The PDK used here is IHP SG13G2 with a modified .lib file: the timing, capacitance and power values were changed, while the .lef, .gds and wire RC files are unchanged. All results below are for the modified .lib, and differ from what the original PDK gives.

File: src/rtl/sisc_pkg.sv
// Shared encodings for the SISC multicycle controller.
// SISC_HALT_EN adds the HALT state reached by the HLT opcode.
package sisc_pkg;

    localparam int unsigned OP_W     = 4;
    localparam int unsigned MM_W     = 4;
    localparam int unsigned STAT_W   = 4;
    localparam int unsigned STATE_W  = 3;
    localparam int unsigned ALU_OP_W = 2;

    // Status register layout {C,N,V,Z}
    localparam int unsigned STAT_C = 3;
    localparam int unsigned STAT_N = 2;
    localparam int unsigned STAT_V = 1;
    localparam int unsigned STAT_Z = 0;

    localparam logic [MM_W-1:0] AM_IMM = 4'b1000;

    typedef enum logic [OP_W-1:0] {
        OP_NOOP   = 4'd0,
        OP_REG_OP = 4'd1,
        OP_REG_IM = 4'd2,
        OP_BRA    = 4'd4,
        OP_BRR    = 4'd5,
        OP_BNE    = 4'd6,
        OP_BNR    = 4'd7,
        OP_LOD    = 4'd10,
        OP_STR    = 4'd11,
        OP_HLT    = 4'd15
    } sisc_op_e;

    typedef enum logic [ALU_OP_W-1:0] {
        ALU_RR   = 2'b00,
        ALU_RI   = 2'b01,
        ALU_ADDR = 2'b10,
        ALU_NONE = 2'b11
    } alu_op_e;

    typedef enum logic [STATE_W-1:0] {
        S_START0    = 3'd0,
        S_START1    = 3'd1,
        S_FETCH     = 3'd2,
        S_DECODE    = 3'd3,
        S_EXECUTE   = 3'd4,
        S_MEM       = 3'd5,
        S_WRITEBACK = 3'd6
`ifdef SISC_HALT_EN
        ,
        S_HALT      = 3'd7
`endif
    } state_e;

    // ALU operation for an opcode; non-ALU opcodes default to reg-reg
    function automatic logic [ALU_OP_W-1:0] alu_op_for(input logic [OP_W-1:0] op);
        logic [ALU_OP_W-1:0] res;
        res = ALU_RR;
        case (op)
            OP_REG_IM:      res = ALU_RI;
            OP_LOD, OP_STR: res = ALU_ADDR;
            default:        res = ALU_RR;
        endcase
        return res;
    endfunction

    function automatic logic is_mem_op(input logic [OP_W-1:0] op);
        return (op == OP_LOD) || (op == OP_STR);
    endfunction

    function automatic logic writes_rf(input logic [OP_W-1:0] op);
        return (op == OP_REG_OP) || (op == OP_REG_IM) || (op == OP_LOD);
    endfunction

endpackage

File: src/rtl/sisc_br_cond.sv
// Branch resolution: decides whether a branch opcode is taken and how its
// target is formed (absolute imm vs pc-relative).
module sisc_br_cond
    import sisc_pkg::*;
(
    input  logic [OP_W-1:0]   opcode,
    input  logic [MM_W-1:0]   mm,
    input  logic [STAT_W-1:0] stat,
    output logic              taken_c,
    output logic              br_sel_c
);

    logic cond;
    logic br_if_set;
    logic br_if_clr;

    always_comb begin
        cond = (stat[STAT_C] & mm[STAT_C]) | (stat[STAT_N] & mm[STAT_N])
             | (stat[STAT_V] & mm[STAT_V]) | (stat[STAT_Z] & mm[STAT_Z]);
        br_if_set = (opcode == OP_BRA) || (opcode == OP_BRR);
        br_if_clr = (opcode == OP_BNE) || (opcode == OP_BNR);
        // A zero mask makes cond 0: BRA/BRR never, BNE/BNR always taken
        taken_c  = (br_if_set & cond) | (br_if_clr & ~cond);
        br_sel_c = (opcode == OP_BRA) || (opcode == OP_BNE);
    end

endmodule

File: src/rtl/sisc_ctrl.sv
// SISC multicycle control FSM: fetch/decode/execute/mem/writeback sequencing
// with outputs decoded from state and opcode. SISC_HALT_EN enables HALT.
module sisc_ctrl
    import sisc_pkg::*;
(
    input  logic                clk,
    input  logic                rst_f,
    input  logic [OP_W-1:0]     opcode,
    input  logic [MM_W-1:0]     mm,
    input  logic [STAT_W-1:0]   stat,
    output logic                rf_we,
    output logic [ALU_OP_W-1:0] alu_op,
    output logic                wb_sel,
    output logic                rd_sel,
    output logic                pc_sel,
    output logic                pc_write,
    output logic                pc_rst,
    output logic                ir_load,
    output logic                br_sel,
    output logic                mm_sel,
    output logic                dm_we
);

    state_e state_q;
    state_e state_d;
    logic   taken_c;
    logic   br_sel_c;
    logic   is_branch;
    logic   mm_rel;

    sisc_br_cond u_br_cond (
        .opcode   (opcode),
        .mm       (mm),
        .stat     (stat),
        .taken_c  (taken_c),
        .br_sel_c (br_sel_c)
    );

    // Reset lands in START0 asynchronously so pc_rst asserts in the same cycle
    always_ff @(posedge clk or negedge rst_f) begin
        if (!rst_f) begin
            state_q <= S_START0;
        end else begin
            state_q <= state_d;
        end
    end

    always_comb begin
        state_d = state_q;
        case (state_q)
            S_START0:    state_d = S_START1;
            S_START1:    state_d = S_FETCH;
            S_FETCH:     state_d = S_DECODE;
`ifdef SISC_HALT_EN
            S_DECODE:    state_d = (opcode == OP_HLT) ? S_HALT : S_EXECUTE;
            S_HALT:      state_d = S_HALT;
`else
            S_DECODE:    state_d = S_EXECUTE;
`endif
            S_EXECUTE:   state_d = S_MEM;
            S_MEM:       state_d = S_WRITEBACK;
            S_WRITEBACK: state_d = S_FETCH;
            default:     state_d = S_START0;
        endcase
    end

    always_comb begin
        rf_we    = 1'b0;
        alu_op   = ALU_RR;
        wb_sel   = 1'b0;
        rd_sel   = 1'b0;
        pc_sel   = 1'b0;
        pc_write = 1'b0;
        pc_rst   = 1'b0;
        ir_load  = 1'b0;
        br_sel   = 1'b0;
        mm_sel   = 1'b0;
        dm_we    = 1'b0;

        is_branch = (opcode == OP_BRA) || (opcode == OP_BRR)
                 || (opcode == OP_BNE) || (opcode == OP_BNR);
        // Any mode other than absolute imm addresses memory via rsa+imm
        mm_rel = (mm != AM_IMM);

        case (state_q)
            S_START0: begin
                pc_rst = 1'b1;
            end
            S_FETCH: begin
                ir_load  = 1'b1;
                pc_write = 1'b1;
            end
            S_DECODE: begin
                if (is_branch) begin
                    br_sel = br_sel_c;
                    if (taken_c) begin
                        pc_sel   = 1'b1;
                        pc_write = 1'b1;
                    end
                end
            end
            S_EXECUTE: begin
                alu_op = alu_op_for(opcode);
            end
            S_MEM: begin
                alu_op = alu_op_for(opcode);
                if (is_mem_op(opcode)) begin
                    mm_sel = mm_rel;
                end
                if (opcode == OP_STR) begin
                    dm_we  = 1'b1;
                    rd_sel = 1'b1;
                end
            end
            S_WRITEBACK: begin
                alu_op = alu_op_for(opcode);
                rf_we  = writes_rf(opcode);
                if (opcode == OP_LOD) begin
                    wb_sel = 1'b1;
                    mm_sel = mm_rel;
                end
            end
            default: begin
            end
        endcase
    end

endmodule

File: config.mk
export PLATFORM = ihp-sg13g2
export DESIGN_NAME = sisc_ctrl
export DESIGN_NICKNAME = d
export VERILOG_FILES = /design/src/rtl/sisc_pkg.sv /design/src/rtl/sisc_br_cond.sv /design/src/rtl/sisc_ctrl.sv
export SDC_FILE = /design/constraint.sdc
export NUM_CORES = 1
export LEC_CHECK = 0
export BUFFER_PORTS_ARGS = -buffer_cell sg13g2_buf_4
export CAP_MARGIN = 25
export CORE_AREA = 18 18 81 84
export CTS_BUF_LIST = sg13g2_buf_4
export DETAILED_ROUTE_END_ITERATION = 8
export DIE_AREA = 0 0 99 102
export LIB_FILES = /design/modified/sg13g2_stdcell_typ_1p20V_25C.lib
export PLACE_DENSITY = 0.35
export REMOVE_ABC_BUFFERS = 1
export SLEW_MARGIN = 20
export SYNTH_ARGS = -nofsm -noshare
export SYNTH_HDL_FRONTEND = slang
export SYNTH_SLANG_ARGS = --single-unit
File: constraint.sdc
create_clock -name clk -period 1.05 [get_ports clk]
set_input_delay 0.105 -clock clk [delete_from_list [all_inputs] [get_ports clk]]
set_output_delay 0.105 -clock clk [all_outputs]
set_load 0.1 [all_outputs]
File: ihp-sg13g2_excerpts/config.mk
# From ihp-sg13g2/config.mk (excerpt)
# A value set with ?= is a default, which the design's own settings replace.
export DONT_USE_CELLS += \
sg13g2_lgcp_1 \
sg13g2_sighold \
sg13g2_slgcp_1 \
sg13g2_dfrbp_2
export CORE_MARGIN ?= 17.5
export PLACE_DENSITY ?= 0.65
export MIN_ROUTING_LAYER    ?= Metal2
export MAX_ROUTING_LAYER    ?= Metal5
File: ihp-sg13g2_excerpts/tech.lef
# From ihp-sg13g2/lef/sg13g2_tech.lef (excerpt)
LAYER Metal1
  TYPE ROUTING ;
  DIRECTION HORIZONTAL ;
  PITCH 0.42 ;
  WIDTH 0.16 ;
END Metal1
LAYER Metal2
  TYPE ROUTING ;
  DIRECTION VERTICAL ;
  PITCH 0.48 ;
  WIDTH 0.20 ;
END Metal2
LAYER Metal3
  TYPE ROUTING ;
  DIRECTION HORIZONTAL ;
  PITCH 0.42 ;
  WIDTH 0.20 ;
END Metal3
LAYER Metal4
  TYPE ROUTING ;
  DIRECTION VERTICAL ;
  PITCH 0.48 ;
  WIDTH 0.20 ;
END Metal4
LAYER Metal5
  TYPE ROUTING ;
  DIRECTION HORIZONTAL ;
  PITCH 0.42 ;
  WIDTH 0.20 ;
END Metal5
# From ihp-sg13g2/lef/sg13g2_stdcell.lef (excerpt)
SITE CoreSite
  CLASS CORE ;
  SIZE 0.48 BY 3.78 ;
END CoreSite
File: ihp-sg13g2_excerpts/setRC.tcl
# From ihp-sg13g2/setRC.tcl (excerpt)
# kohm/um and pF/um, for estimates until the routed wires are extracted.
set_layer_rc -layer Metal2 -resistance 2.53519E-03 -capacitance 1.69121E-04
set_layer_rc -layer Metal3 -resistance 1.54329E-03 -capacitance 1.82832E-04
set_layer_rc -layer Metal4 -resistance 6.31424E-04 -capacitance 1.66454E-04
set_layer_rc -layer Metal5 -resistance 6.84051E-04 -capacitance 8.57431E-05
set_wire_rc -signal -resistance 2.07259E-03 -capacitance 1.73072E-04
set_wire_rc -clock -resistance 2.48603E-03 -capacitance 1.44812E-04
File: ihp-sg13g2_excerpts/modified/cells.lib
/* Modified .lib (not the original IHP SG13G2 values) */
/* Excerpt of the modified library that the flow read. Cells: for some kinds of gate, the type with
   the most total area after synthesis (run 1). Some cells of the worst setup path after layout (run
   1) are included. Delay tables are given for some arcs of that path, cut to the rows and columns
   near its slews and loads. The other tables are samples, cut to their first index points.
   Everything else is left out. */
/* /design/modified/sg13g2_stdcell_typ_1p20V_25C.lib (modified) */
library (sg13g2_stdcell_typ_1p20V_25C) {
  delay_model : table_lookup;
  capacitive_load_unit (1,pf);
  leakage_power_unit : "1pW";
  time_unit : "1ns";
  voltage_unit : "1V";
  nom_voltage : 1.2;
  power_lut_template (POWER_7x7ds1) {
    variable_1 : input_transition_time;
    variable_2 : total_output_net_capacitance;
  }
  lu_table_template (TIMING_DELAY_7x7ds1) {
    variable_1 : input_net_transition;
    variable_2 : total_output_net_capacitance;
  }
  power_lut_template (passive_POWER_7x1ds1) {
    variable_1 : input_transition_time;
  }
  cell (sg13g2_a22oi_1) {
    area : 10.8486;
    cell_leakage_power : 265.232;
    pin (Y) {
      direction : "output";
      function : "!((A1*A2)+(B1*B2))";
      max_capacitance : 0.3;
      timing () {
        related_pin : "A1";
        timing_sense : negative_unate;
        timing_type : combinational;
        cell_rise (TIMING_DELAY_7x7ds1) {
          index_1 ("0.0186, 0.0966");
          index_2 ("0.001, 0.0234");
          values ( \
            "0.0778684, 0.267192", \
            "0.11812, 0.315153" \
          );
        }
      }
    }
    pin (A1) {
      direction : "input";
      capacitance : 0.00328983;
    }
    pin (A2) {
      direction : "input";
      capacitance : 0.00328143;
    }
    pin (B1) {
      direction : "input";
      capacitance : 0.00322014;
    }
    pin (B2) {
      direction : "input";
      capacitance : 0.00319631;
    }
  }
  cell (sg13g2_and4_1) {
    area : 14.5152;
    cell_leakage_power : 191.405;
    pin (X) {
      direction : "output";
      function : "(A*B*C*D)";
      max_capacitance : 0.3;
      timing () {
        related_pin : "A";
        timing_sense : positive_unate;
        timing_type : combinational;
        cell_rise (TIMING_DELAY_7x7ds1) {
          index_1 ("0.0186, 0.0966");
          index_2 ("0.001, 0.0234");
          values ( \
            "0.207085, 0.357903", \
            "0.261825, 0.413892" \
          );
        }
      }
    }
    pin (A) {
      direction : "input";
      capacitance : 0.00298591;
    }
    pin (B) {
      direction : "input";
      capacitance : 0.0031447;
    }
    pin (C) {
      direction : "input";
      capacitance : 0.0031389;
    }
    pin (D) {
      direction : "input";
      capacitance : 0.00314893;
    }
  }
  cell (sg13g2_buf_1) {
    area : 7.2576;
    cell_leakage_power : 209.602;
    pin (X) {
      direction : "output";
      function : "A";
      max_capacitance : 0.3;
    }
    pin (A) {
      direction : "input";
      capacitance : 0.00303294;
    }
  }
  cell (sg13g2_buf_2) {
    area : 9.072;
    pin (X) {
      direction : "output";
      function : "A";
      max_capacitance : 0.6;
      timing () {
        related_pin : "A";
        timing_sense : positive_unate;
        timing_type : combinational;
        cell_rise (TIMING_DELAY_7x7ds1) {
          index_1 ("0.0966, 0.174, 0.3294");
          index_2 ("0.001, 0.0468, 0.078");
          values ( \
            "0.11595, 0.204257, 0.258466", \
            "0.145989, 0.236132, 0.290424", \
            "0.189462, 0.284849, 0.338257" \
          );
        }
      }
    }
    pin (A) {
      direction : "input";
      capacitance : 0.00350981;
    }
  }
  cell (sg13g2_buf_4) {
    area : 14.5152;
    pin (X) {
      direction : "output";
      function : "A";
      max_capacitance : 1.2;
      timing () {
        related_pin : "A";
        timing_sense : positive_unate;
        timing_type : combinational;
        cell_fall (TIMING_DELAY_7x7ds1) {
          index_1 ("0.0186, 0.0966");
          index_2 ("0.001, 0.0936");
          values ( \
            "0.0774313, 0.157041", \
            "0.123808, 0.204668" \
          );
        }
      }
    }
    pin (A) {
      direction : "input";
      capacitance : 0.00496088;
    }
  }
  cell (sg13g2_buf_8) {
    area : 23.5872;
    pin (X) {
      direction : "output";
      function : "A";
      max_capacitance : 2.4;
      timing () {
        related_pin : "A";
        timing_sense : positive_unate;
        timing_type : combinational;
        cell_rise (TIMING_DELAY_7x7ds1) {
          index_1 ("0.0186, 0.0966, 0.174");
          index_2 ("0.001, 0.1872");
          values ( \
            "0.0692793, 0.159602", \
            "0.116161, 0.207942", \
            "0.146662, 0.240877" \
          );
        }
      }
    }
    pin (A) {
      direction : "input";
      capacitance : 0.0114781;
    }
  }
  cell (sg13g2_dfrbpq_1) {
    area : 48.9888;
    cell_leakage_power : 1128.24;
    pin (Q) {
      direction : "output";
      function : "IQ";
      max_capacitance : 0.3;
    }
    pin (CLK) {
      direction : "input";
      capacitance : 0.00290816;
      internal_power () {
        rise_power (passive_POWER_7x1ds1) {
          index_1 ("0.0186, 0.0966");
          values ( \
            "0.00773276, 0.00746235" \
          );
        }
      }
    }
    pin (D) {
      direction : "input";
      capacitance : 0.0014906;
    }
    pin (RESET_B) {
      direction : "input";
      capacitance : 0.00534099;
    }
    ff (IQ,IQN) {
      clear : "RESET_B'";
      clocked_on : "CLK";
      next_state : "D";
    }
  }
  cell (sg13g2_dfrbpq_2) {
    area : 50.8032;
    pin (Q) {
      direction : "output";
      function : "IQ";
      max_capacitance : 0.6;
      timing () {
        related_pin : "CLK";
        timing_sense : non_unate;
        timing_type : rising_edge;
        cell_rise (TIMING_DELAY_7x7ds1) {
          index_1 ("0.0186, 0.0966");
          index_2 ("0.001, 0.0468");
          values ( \
            "0.214373, 0.306234", \
            "0.262436, 0.354285" \
          );
        }
      }
    }
    pin (CLK) {
      direction : "input";
      capacitance : 0.00291801;
    }
    pin (D) {
      direction : "input";
      capacitance : 0.00149444;
    }
    pin (RESET_B) {
      direction : "input";
      capacitance : 0.00538726;
    }
    ff (IQ,IQN) {
      clear : "RESET_B'";
      clocked_on : "CLK";
      next_state : "D";
    }
  }
  cell (sg13g2_inv_1) {
    area : 5.4432;
    cell_leakage_power : 68.6735;
    pin (Y) {
      direction : "output";
      function : "!(A)";
      max_capacitance : 0.3;
      timing () {
        related_pin : "A";
        timing_sense : negative_unate;
        timing_type : combinational;
        cell_rise (TIMING_DELAY_7x7ds1) {
          index_1 ("0.0186, 0.0966, 0.174");
          index_2 ("0.001, 0.0234");
          values ( \
            "0.0398955, 0.1647", \
            "0.0772768, 0.247115", \
            "0.095951, 0.312398" \
          );
        }
      }
    }
    pin (A) {
      direction : "input";
      capacitance : 0.0028101;
    }
  }
  cell (sg13g2_nand2b_1) {
    area : 9.072;
    cell_leakage_power : 279.101;
    pin (Y) {
      direction : "output";
      function : "!(!A_N*B)";
      max_capacitance : 0.3;
      internal_power () {
        related_pin : "B";
        rise_power (POWER_7x7ds1) {
          index_1 ("0.0186, 0.0966");
          index_2 ("0.001, 0.0234, 0.039");
          values ( \
            "0.00207782, 0.00223354, 0.0022069", \
            "0.00193069, 0.00209939, 0.00212397" \
          );
        }
      }
    }
    pin (A_N) {
      direction : "input";
      capacitance : 0.00221976;
    }
    pin (B) {
      direction : "input";
      capacitance : 0.00299512;
    }
  }
  cell (sg13g2_nand3_1) {
    area : 9.072;
    pin (Y) {
      direction : "output";
      function : "!(A*B*C)";
      max_capacitance : 0.3;
      timing () {
        related_pin : "C";
        timing_sense : negative_unate;
        timing_type : combinational;
        cell_fall (TIMING_DELAY_7x7ds1) {
          index_1 ("0.0186, 0.0966, 0.174");
          index_2 ("0.001, 0.0234");
          values ( \
            "0.0617232, 0.207914", \
            "0.0895243, 0.241664", \
            "0.10788, 0.270198" \
          );
        }
      }
    }
    pin (A) {
      direction : "input";
      capacitance : 0.00285097;
    }
    pin (B) {
      direction : "input";
      capacitance : 0.0029794;
    }
    pin (C) {
      direction : "input";
      capacitance : 0.00294938;
    }
  }
  cell (sg13g2_nor2_1) {
    area : 7.2576;
    cell_leakage_power : 97.8497;
    pin (Y) {
      direction : "output";
      function : "!(A+B)";
      max_capacitance : 0.3;
      internal_power () {
        related_pin : "B";
        rise_power (POWER_7x7ds1) {
          index_1 ("0.0186, 0.0966");
          index_2 ("0.001, 0.0234");
          values ( \
            "0.00145998, 0.00173305", \
            "0.00140546, 0.0015675" \
          );
        }
      }
    }
    pin (A) {
      direction : "input";
      capacitance : 0.00386166;
    }
    pin (B) {
      direction : "input";
      capacitance : 0.00370721;
    }
  }
  cell (sg13g2_nor2b_2) {
    area : 12.7008;
    pin (Y) {
      direction : "output";
      function : "!(A+!B_N)";
      max_capacitance : 0.6;
      timing () {
        related_pin : "B_N";
        timing_sense : positive_unate;
        timing_type : combinational;
        cell_rise (TIMING_DELAY_7x7ds1) {
          index_1 ("0.0186, 0.0966, 0.174");
          index_2 ("0.001, 0.0468");
          values ( \
            "0.138261, 0.376608", \
            "0.205188, 0.443744", \
            "0.249621, 0.489572" \
          );
        }
      }
    }
    pin (A) {
      direction : "input";
      capacitance : 0.007203;
    }
    pin (B_N) {
      direction : "input";
      capacitance : 0.0034042;
    }
  }
  cell (sg13g2_nor3_2) {
    area : 16.3296;
    pin (Y) {
      direction : "output";
      function : "!(A+B+C)";
      max_capacitance : 0.6;
      timing () {
        related_pin : "C";
        timing_sense : negative_unate;
        timing_type : combinational;
        cell_rise (TIMING_DELAY_7x7ds1) {
          index_1 ("0.0186, 0.0966, 0.174");
          index_2 ("0.001, 0.0468, 0.078");
          values ( \
            "0.0814843, 0.446206, 0.687736", \
            "0.122368, 0.497797, 0.740589", \
            "0.147472, 0.551668, 0.79436" \
          );
        }
      }
    }
    pin (A) {
      direction : "input";
      capacitance : 0.00731481;
    }
    pin (B) {
      direction : "input";
      capacitance : 0.00730479;
    }
    pin (C) {
      direction : "input";
      capacitance : 0.00707625;
    }
  }
  cell (sg13g2_o21ai_1) {
    area : 9.072;
    cell_leakage_power : 153.234;
    pin (Y) {
      direction : "output";
      function : "!((A1+A2)*B1)";
      max_capacitance : 0.3;
      timing () {
        related_pin : "A1";
        timing_sense : negative_unate;
        timing_type : combinational;
        cell_rise (TIMING_DELAY_7x7ds1) {
          index_1 ("0.0186, 0.0966");
          index_2 ("0.001, 0.0234");
          values ( \
            "0.129673, 0.433836", \
            "0.184976, 0.496702" \
          );
        }
      }
    }
    pin (A1) {
      direction : "input";
      capacitance : 0.00354013;
    }
    pin (A2) {
      direction : "input";
      capacitance : 0.00350763;
    }
    pin (B1) {
      direction : "input";
      capacitance : 0.00337011;
    }
  }
  cell (sg13g2_or2_2) {
    area : 10.8864;
    cell_leakage_power : 183.25;
    pin (X) {
      direction : "output";
      function : "(A+B)";
      max_capacitance : 0.6;
      timing () {
        related_pin : "A";
        timing_sense : positive_unate;
        timing_type : combinational;
        cell_rise (TIMING_DELAY_7x7ds1) {
          index_1 ("0.0186, 0.0966, 0.174");
          index_2 ("0.001, 0.0468, 0.078");
          values ( \
            "0.0985346, 0.204517, 0.269125", \
            "0.160021, 0.26714, 0.331723", \
            "0.202023, 0.312314, 0.37679" \
          );
        }
      }
    }
    pin (A) {
      direction : "input";
      capacitance : 0.0032666;
    }
    pin (B) {
      direction : "input";
      capacitance : 0.00303723;
    }
  }
  cell (sg13g2_xnor2_1) {
    area : 14.5152;
    cell_leakage_power : 391.482;
    pin (Y) {
      direction : "output";
      function : "!(A^B)";
      max_capacitance : 0.3;
      timing () {
        related_pin : "A";
        timing_sense : non_unate;
        timing_type : combinational;
        cell_rise (TIMING_DELAY_7x7ds1) {
          index_1 ("0.0186, 0.0966, 0.174");
          index_2 ("0.001, 0.0234");
          values ( \
            "0.101721, 0.348596", \
            "0.153224, 0.40875", \
            "0.185218, 0.460706" \
          );
        }
      }
    }
    pin (A) {
      direction : "input";
      capacitance : 0.00674615;
    }
    pin (B) {
      direction : "input";
      capacitance : 0.00610597;
    }
  }
}
(results with the modified .lib)
# Yosys cells after proc, flatten, opt, wreduce, memory -nomap -nowiden
# Cells that the tools add are included.
# W data, S select, Z words.
[classes]
n_eq_ne = 15
n_reduce_logical = 12
n_mux = 19
n_bitwise = 11
[ops]
columns = ["cell", "count"]
rows = [
  ["$pmux W3 S6", 1],
  ["$eq A4 B3 Y1 const B", 4],
  ["$mux W1", 14],
  ["$eq A3 B3 Y1 const B", 3],
  ["$eq A4 B4 Y1 const B", 2],
  ["$logic_or A1 B1 Y1", 8],
  ["$and A1 B1 Y1", 6],
  ["$eq A3 B2 Y1 const B", 2],
  ["$eq A4 B1 Y1 const B", 1],
  ["$eq A4 B2 Y1 const B", 1],
  ["$ne A4 B4 Y1 const B", 1],
  ["$or A1 B1 Y1", 4],
  ["$pmux W1 S2", 2],
  ["$pmux W2 S2", 1],
  ["$reduce_or A2 Y1", 2],
  ["$eq A3 B1 Y1 const B", 1],
  ["$logic_not A3 Y1", 1],
  ["$reduce_or A3 Y1", 1],
  ["$mux W2", 1],
  ["$not A1 Y1", 1],
]
[totals]
wordCells = 58
register_bits = 3

# Depth between registers and ports, before layout
# Gate-level depths: netlist (run 1).
[logic_depth]
word_depth = 10
ltp_mapped = 4

# Modules after synthesis
# A second synthesis (run 1) with hierarchy kept.
[unflattened]
cells_unflattened = 45
area_unflattened_um2 = 544.2
[by_module_without_submodules]
columns = ["module", "seq_area_each_um2", "n_inst", "cells_each", "area_each_um2"]
rows = [
  ["sisc_ctrl", 147.0, 1, 37, 462.7],
  ["sisc_br_cond", 0.0, 1, 8, 81.6],
]

# Worst setup path after synthesis (run 1)
# Ideal clock, no wire load.
[synth_timing]
path_kind = "register to output"
from = "register state_q[2]"
to = "output port rd_sel"
required_ns = 0.945
stages_incl_launch_ff = 5
path_buffers = 1
slack_ns = -1.437
arrival_time_ns = 2.382
path_cell_list = "dfrbpq_1 nor2b_2 nand3_1 nor3_2 buf_1"
[synth_between]
elab_chain_len = 2
[synth_lines]
columns = ["element", "line_no", "rtl"]
rows = [
  ["from (decl)", "sisc_ctrl.sv:24", "state_e state_q;"],
  ["from (signal assigned)", "sisc_ctrl.sv:44", "state_q <= state_d;"],
  ["$eq A3 B3 Y1", "--", ""],
  ["$mux W1", "--", ""],
  ["to (decl)", "sisc_ctrl.sv:14", "output logic rd_sel,"],
]
# Every way passes these cells.

# Worst setup path after layout (run 1)
[layout_timing]
from = "register state_q[2]"
to = "output port rd_sel"
[layout_between]
elab_chain_len = 2
[layout_lines]
columns = ["element", "line_no", "rtl"]
rows = [
  ["$eq A3 B3 Y1", "sisc_ctrl.sv:85", "case (state_q)"],
  ["$mux W1", "sisc_ctrl.sv:85", ""],
]
# Every way passes these cells.

# Use of the excerpt's cells after synthesis (run 1)
[synth_cell_usage]
columns = ["lib_cell", "count", "area_um2"]
rows = [
  ["dfrbpq_1", 3, 147.0],
  ["nor2_1", 7, 50.8],
  ["nand2b_1", 5, 45.4],
  ["a22oi_1", 2, 21.7],
  ["o21ai_1", 2, 18.1],
  ["nor3_2", 1, 16.3],
  ["and4_1", 1, 14.5],
  ["xnor2_1", 1, 14.5],
  ["nor2b_2", 1, 12.7],
  ["inv_1", 2, 10.9],
  ["or2_2", 1, 10.9],
  ["nand3_1", 1, 9.1],
  ["buf_1", 1, 7.3],
  ["types not in the excerpt (6)", 11, 101.6],
  ["total", 39, 480.7],
]

# Cell delays on the worst setup path of the routed design (run 1)
# Loads are pin plus wire capacitance. Wire resistance can move a delay away from a plain table lookup.
[layout_path_start]
path_kind = "register to output"
launch_clk_at_ns = 0.2030
[layout_arcs]
columns = ["lib_cell", "arc", "edge_in_out", "input_wire_delay_ns", "input_slew_ns", "output_load_pF", "arc_delay_ns", "t_out_ns"]
rows = [
  ["dfrbpq_2", "CLK -> Q", "rise -> rise", 0.0000, 0.0345, 0.0118, 0.2458, 0.4487],
  ["nor2b_2", "B_N -> Y", "rise -> rise", 0.0000, 0.0484, 0.0099, 0.2099, 0.6586],
  ["nand3_1", "C -> Y", "rise -> fall", 0.0001, 0.1022, 0.0056, 0.1225, 0.7813],
  ["buf_4", "A -> X", "fall -> fall", 0.0000, 0.0790, 0.0262, 0.1352, 0.9165],
  ["nor3_2", "C -> Y", "fall -> rise", 0.0003, 0.0437, 0.0086, 0.1557, 1.0725],
  ["buf_2", "A -> X", "rise -> rise", 0.0001, 0.1688, 0.0138, 0.1691, 1.2417],
  ["buf_8", "A -> X", "rise -> rise", 0.0002, 0.0547, 0.1021, 0.1396, 1.3815],
]
[layout_capture]
arrival_time_ns = 1.3827
required_ns = 0.9450
slack_ns = -0.4377

(results with the modified .lib)
==> results of run 1 <==
-- per-layer routing --
layer | vias to the layer above | share of wire
Metal5 | - | 0
Metal4 | 0 | 0.011
Metal3 | 8 | 0.45
Metal2 | 182 | 0.54
Metal1 | 249 | -
-- cells in the final DEF, fill, tap and decap left out, types with 2 or more instances in the layout --
cell type	count
a21oi_1	2
a22oi_1	2
buf_1	20
buf_2	5
buf_4	20
buf_8	11
dfrbpq_2	3
inv_1	2
nand2_1	2
nand2b_1	4
nor2_1	2
nor2_2	5
nor2b_2	2
nor3_1	2
o21ai_1	2
-- cell families after synthesis --
| logic type | after synthesis |
|---|---|
| AOI/OAI and AO/OA | 7 |
| xor gates and xnor gates | 1 |
| buffers and inverters | 3 |
| DFF | 3 |
| and+or+nand+nor | 25 |
-- per-stage QoR --
step | cell area (um^2) | TNS [ns] | hold slack (ns)
6_report | 1260 | -4.19 | 0.134
2_1_floorplan | 474 | -11.60 | 0.229
4_1_cts | 1190 | -4.45 | 0.133
3_5_place_dp | 960 | -2.99 | 0.343
5_1_grt | 1260 | -5.28 | 0.123
3_3_place_gp | 960 | -2.70 | 0.347
-- power by group --
part           switching, mW  internal [mW]
clock                 0.0461         0.0999
combinational         0.0358         0.0402
sequential                 0          0.105
total                 0.0819          0.245
-- worst max path at each step --
| stage | cells after the start | endpoint |
|---|---|---|
| 5_1_grt | 6 | rd_sel |
| 3_3_place_gp | 6 | pc_write |
| 2_1_floorplan | 3 | dm_we |
| 3_5_place_dp | 4 | dm_we |
| 4_1_cts | 6 | rd_sel |
| 6_report | 6 | rd_sel |
-- area by class of cell --
type                            instances  area share
Multi-Input combinational cell         33       0.276
Timing Repair Buffer                   53       0.554
Clock inverter                          1     0.00433
Inverter                                2      0.0101
Clock buffer                            3      0.0346
Sequential cell                         3       0.121
-- worst max-delay path: stages, from the launching register on --
cell and delay (ns):
dfrbpq_2 0.25, nor2b_2 0.21, nand3_1 0.12, buf_4 0.14, nor3_2 0.16, buf_2 0.17
buf_8 0.14
-- what timing repair did --
| item | 4_1_cts | 5_1_grt |
|---|---|---|
| gates cloned | 0 | 0 |
| resized for setup | 20 | 7 |
| pin swaps | 8 | 2 |
| endpoints found under the setup margin | 13 | 13 |
| setup buffers | 8 | 4 |
==> out/metrics.yaml, run 1 <==
status: "finished with violations"
violations: "setup timing"
post-route-util: 0.314
irDropWorstVdd_mv: 4.12
wl_metal2_um: 1050
setup_slack_ns: -0.438
synth_comb_area_leader: "simple AND/OR/NAND/NOR gates"
antenna_found_initial: 0
synthDistinctLibCells: 19
areaGrowthSynthToFinish_pct: 162
setup_viol: 12
ff2ff_setup_slack_ns: 0.09
overflow: 0
maxCapViolCount: 0
busiest_layer: "Metal2"
n_antenna_cell: 0
dpl.hpwl_um: 1560
yosys_warnings: 1
synth_area_leader_cell: "dfrbpq_1"
cts_buffers: 3
use_metal4: 0
yosys.area_share.simple: 0.476
wl_metal4_um: 22
hold_viol: 0
clkSinkCount: 3
ant_nets: 0
endpoint_kind: "output port"
layout-drive-gt1-share: 0.537
avgViaCountPerCell: 4.62
power.leakage_nw: 241
drv_fanout: 0
synth_compound_area_frac: 0.151
netlist.area_leader.share: 0.306
layoutNonFillerInstCount: 95
synthMuxAreaShare: 0
synth_seq_cells: 3
die_x_um: 99
reg_top3: "state_q: 3 flops"
finalMaxSlewViolations: 0
multiInputGateArea_um2: 347
startpoint_type: "register"
wirelength_um: 1930
htreeDepth: 1
io_pins: 26
ys_seq_area_frac: 0.306
relSlewSlack: 0.906
taps: 0
path_max_fanout: 3
seqCellArea_um2: 152
cts_root_buffer: "buf_4"
synth_commonest_cells: "nor2_1, nand2b_1, dfrbpq_1, nand2_1"
tightest_slew_ns: 0.235
first_pass_iters: 4
rows: 17
nets: 110
pre_cts_ws_ns: -0.351
crit_start: "state_q[2]$_DFF_PN0_"
grt_pass1_vias: 480
rr_worst_depth: 4
timing.fmax_ghz: 0.672
core_um2: 4010
globalRouteTotalUtil: 0.0308
clk_pin_slew_ns: 0.03
synthFlopType: "dfrbpq_1"
hp-class: "input pin to asynchronous set/reset pin"
synth-xor-area-share: 0.0302
p_per_area_nw_per_um2: 261
dieArea_um2: 10100
drtIter0Drc: 31
largest_reg_flops: 3
synth_most_common_cell: "nor2_1"
power_mw: 0.328
clk_latency_ns: 0.20
place_congestion: 0.525
worst_clock_skew_ns: 0.00238
start_util: 0.120
use_metal2: 0.0743
synth.area.top_cells: "dfrbpq_1, nor2_1, nand2b_1"
period_minus_slack_ns: 1.49
fin_crit_sh: 1.42
syn_inst: 39
placedCellCount: 80
port_buffers: 25
syn_avg_cell_area_um2: 12.3
use_metal3: 0.0509
grt_pass1_wl_um: 3190
rr_endpoint: "state_q[2]$_DFF_PN0_"
grt_max_degree: 6
cts_tree: "built"
num-fill-cells: 284
rr_startpoint: "state_q[0]$_DFF_PN0_"
rsz0062_at_grt: "true"
regMostFlops: "state_q"
critPathArrivalTime_ns: 1.38
cts.path.max_buffers: 2
drcViolationCount: 0
routedWlPerCell_um: 20.3
path_class: "register to output port"
synth_area_um2: 481
vias: 439
wl_metal3_um: 861
die_height_um: 102
cts_hold_buffers: 0
cp.required_ns: 0.94
No activity file was read; power rests on OpenSTA's default activity.
==> inputs of run 2 (changes only) <==
MAX_ROUTING_LAYER = Metal4   (was unset)
SETUP_SLACK_MARGIN = 0.15   (was unset)
(results with the modified .lib)
==> run 2 against run 1 <==
  * The flow still finishes with violations (setup timing)
  * First-iteration DRC count rose by 100%
  * Worst hold slack barely moved
  * Cell area rose by 1.2%
  * Setup slack got worse by 0.030 ns
  * Register-to-register slack got worse by 0.09 ns
  * Critical endpoint unchanged
  * Largest cell class unchanged
==> out/metrics.yaml, run 2 (same netlist as run 1, synthesis figures left out) <==
status: "finished with violations"
violations: "setup timing"
path_class: "register to output port"
worst-path-buf-inv: 3
grt_pass1_wl_um: 3300
first_pass_iters: 4
drv_fanout: 0
cp.required_ns: 0.94
clkSinkCount: 3
power.leakage_nw: 240
crit_chain: "nor2b_2 > nand3_1 > buf_4 > nor3_2 > buf_2 > buf_8"
final_common_cell: "buf_1"
tightest_slew_ns: 0.236
taps: 0
antenna_found_initial: 0
setup_slack_ns: -0.468
dieArea_um2: 10100
core_um2: 4010
p_sw_mw: 0.0832
cts_tree: "built"
io_pins: 26
htreeDepth: 1
critPathMaxStageDelay_ns: 0.25
vias: 443
port_buffers: 25
timing.fmax_ghz: 0.659
layout_common_cells: "buf_1, buf_4, buf_8"
die_x_um: 99
rsz0062_at_grt: "true"
cts_root_buffer: "buf_4"
num-fill-cells: 284
relSlewSlack: 0.906
cts_hold_buffers: 0
setup_viol: 12
period_minus_slack_ns: 1.52
avgViaCountPerCell: 4.52
cts.path.max_buffers: 2
routedWlPerCell_um: 20.8
post-route-util: 0.317
cts_buffers: 3
clk_pin_slew_ns: 0.04
startpoint_type: "register"
reg_top3: "state_q: 3 flops"
power_mw: 0.330
place_congestion: 0.654
internal-power_mw: 0.246
ant_nets: 0
finalMaxSlewViolations: 0
clkPwrFrac: 0.446
critical_path.top_delay_family: "simple AND/OR/NAND/NOR gates"
globalRouteTotalUtil: 0.0432
n_antenna_cell: 0
fin_crit_sh: 1.45
nets: 113
grt_max_degree: 6
start_util: 0.120
combPwrFrac: 0.235
largest_reg_flops: 3
clk_latency_ns: 0.20
hold_viol: 0
worst_clock_skew_ns: 0.00320
switching_share: 0.252
die_height_um: 102
grt_pass1_vias: 500
hp-class: "input pin to asynchronous set/reset pin"
dpl.hpwl_um: 1560
layout-drive-gt1-share: 0.531
drcViolationCount: 0
endpoint_kind: "output port"
regMostFlops: "state_q"
p_per_area_nw_per_um2: 259
overflow: 0
critPathSlowestCell: "dfrbpq_2"
wirelength_um: 2040
irDropWorstVdd_mv: 0.790
path_max_fanout: 3
drtIter0Drc: 62
rows: 17
areaGrowthSynthToFinish_pct: 165
maxCapViolCount: 0
critPathArrivalTime_ns: 1.41
seq_power_share: 0.319
[run 2: through the flow]
stage	hold WS [ns]	std cells	TNS (ns)	setup slack, ns	instance area (um^2)
6_report	0.134	98	-4.58	-0.468	1270
5_1_grt	0.125	98	-5.61	-0.546	1270
4_1_cts	0.133	95	-4.46	-0.462	1220
3_5_place_dp	0.343	80	-2.99	-0.351	960
3_3_place_gp	0.347	80	-2.70	-0.330	960
2_1_floorplan	0.229	38	-11.60	-1.55	474
[run 2: path summary, 6_finish.rpt]
path / start / to / slack (ns) / depth (start not counted)
worst max-delay path: state_q[2]$_DFF_PN0_ / rd_sel / -0.47 / 6
worst min-delay path: rst_f / state_q[1]$_DFF_PN0_ / 0.13 / 1
worst max register to register: state_q[0]$_DFF_PN0_ / state_q[2]$_DFF_PN0_ / 0 / 5
worst min register to register: state_q[1]$_DFF_PN0_ / state_q[1]$_DFF_PN0_ / 0.53 / 3
max in group asynchronous: rst_f / state_q[0]$_DFF_PN0_ / 0.89 / 1
min in group clk: state_q[1]$_DFF_PN0_ / state_q[1]$_DFF_PN0_ / 0.53 / 3
[run 2: routing by layer]
metal | GRT usage | vias up | wire length (um) | part of all wire
Metal1 | - | 257 | - | -
Metal2 | 0.0757 | 184 | 1170 | 0.57
Metal3 | 0.0517 | 2 | 860 | 0.42
Metal4 | 0 | 0 | 12 | 0.0059
Metal5 | - | - | 0 | 0
[run 2: power groups by stage]
stage	combinational (mW)	sequential [mW]	clock, mW
after CTS	0.0748	0.105	0.149
after global routing	0.0836	0.105	0.160
after floorplan	0.0205	0.106	0
final	0.0774	0.105	0.147
after global placement	0.0676	0.106	0
after detailed placement	0.0677	0.106	0
[run 2: timing repair]
item,CTS,global route
setup buffers,11,3
resized for setup,22,5
setup endpoints to repair,13,13
pin swaps,10,2
[run 2: final cells by class]
type | instances | area (um^2) | area share
inverter | 2 | 12.7 | 0.00999
multi-input combinational | 33 | 347 | 0.272
timing repair buffer | 56 | 711 | 0.559
sequential | 3 | 152 | 0.120
clock buffer | 3 | 43.5 | 0.0342
clock inverter | 1 | 5.44 | 0.00428
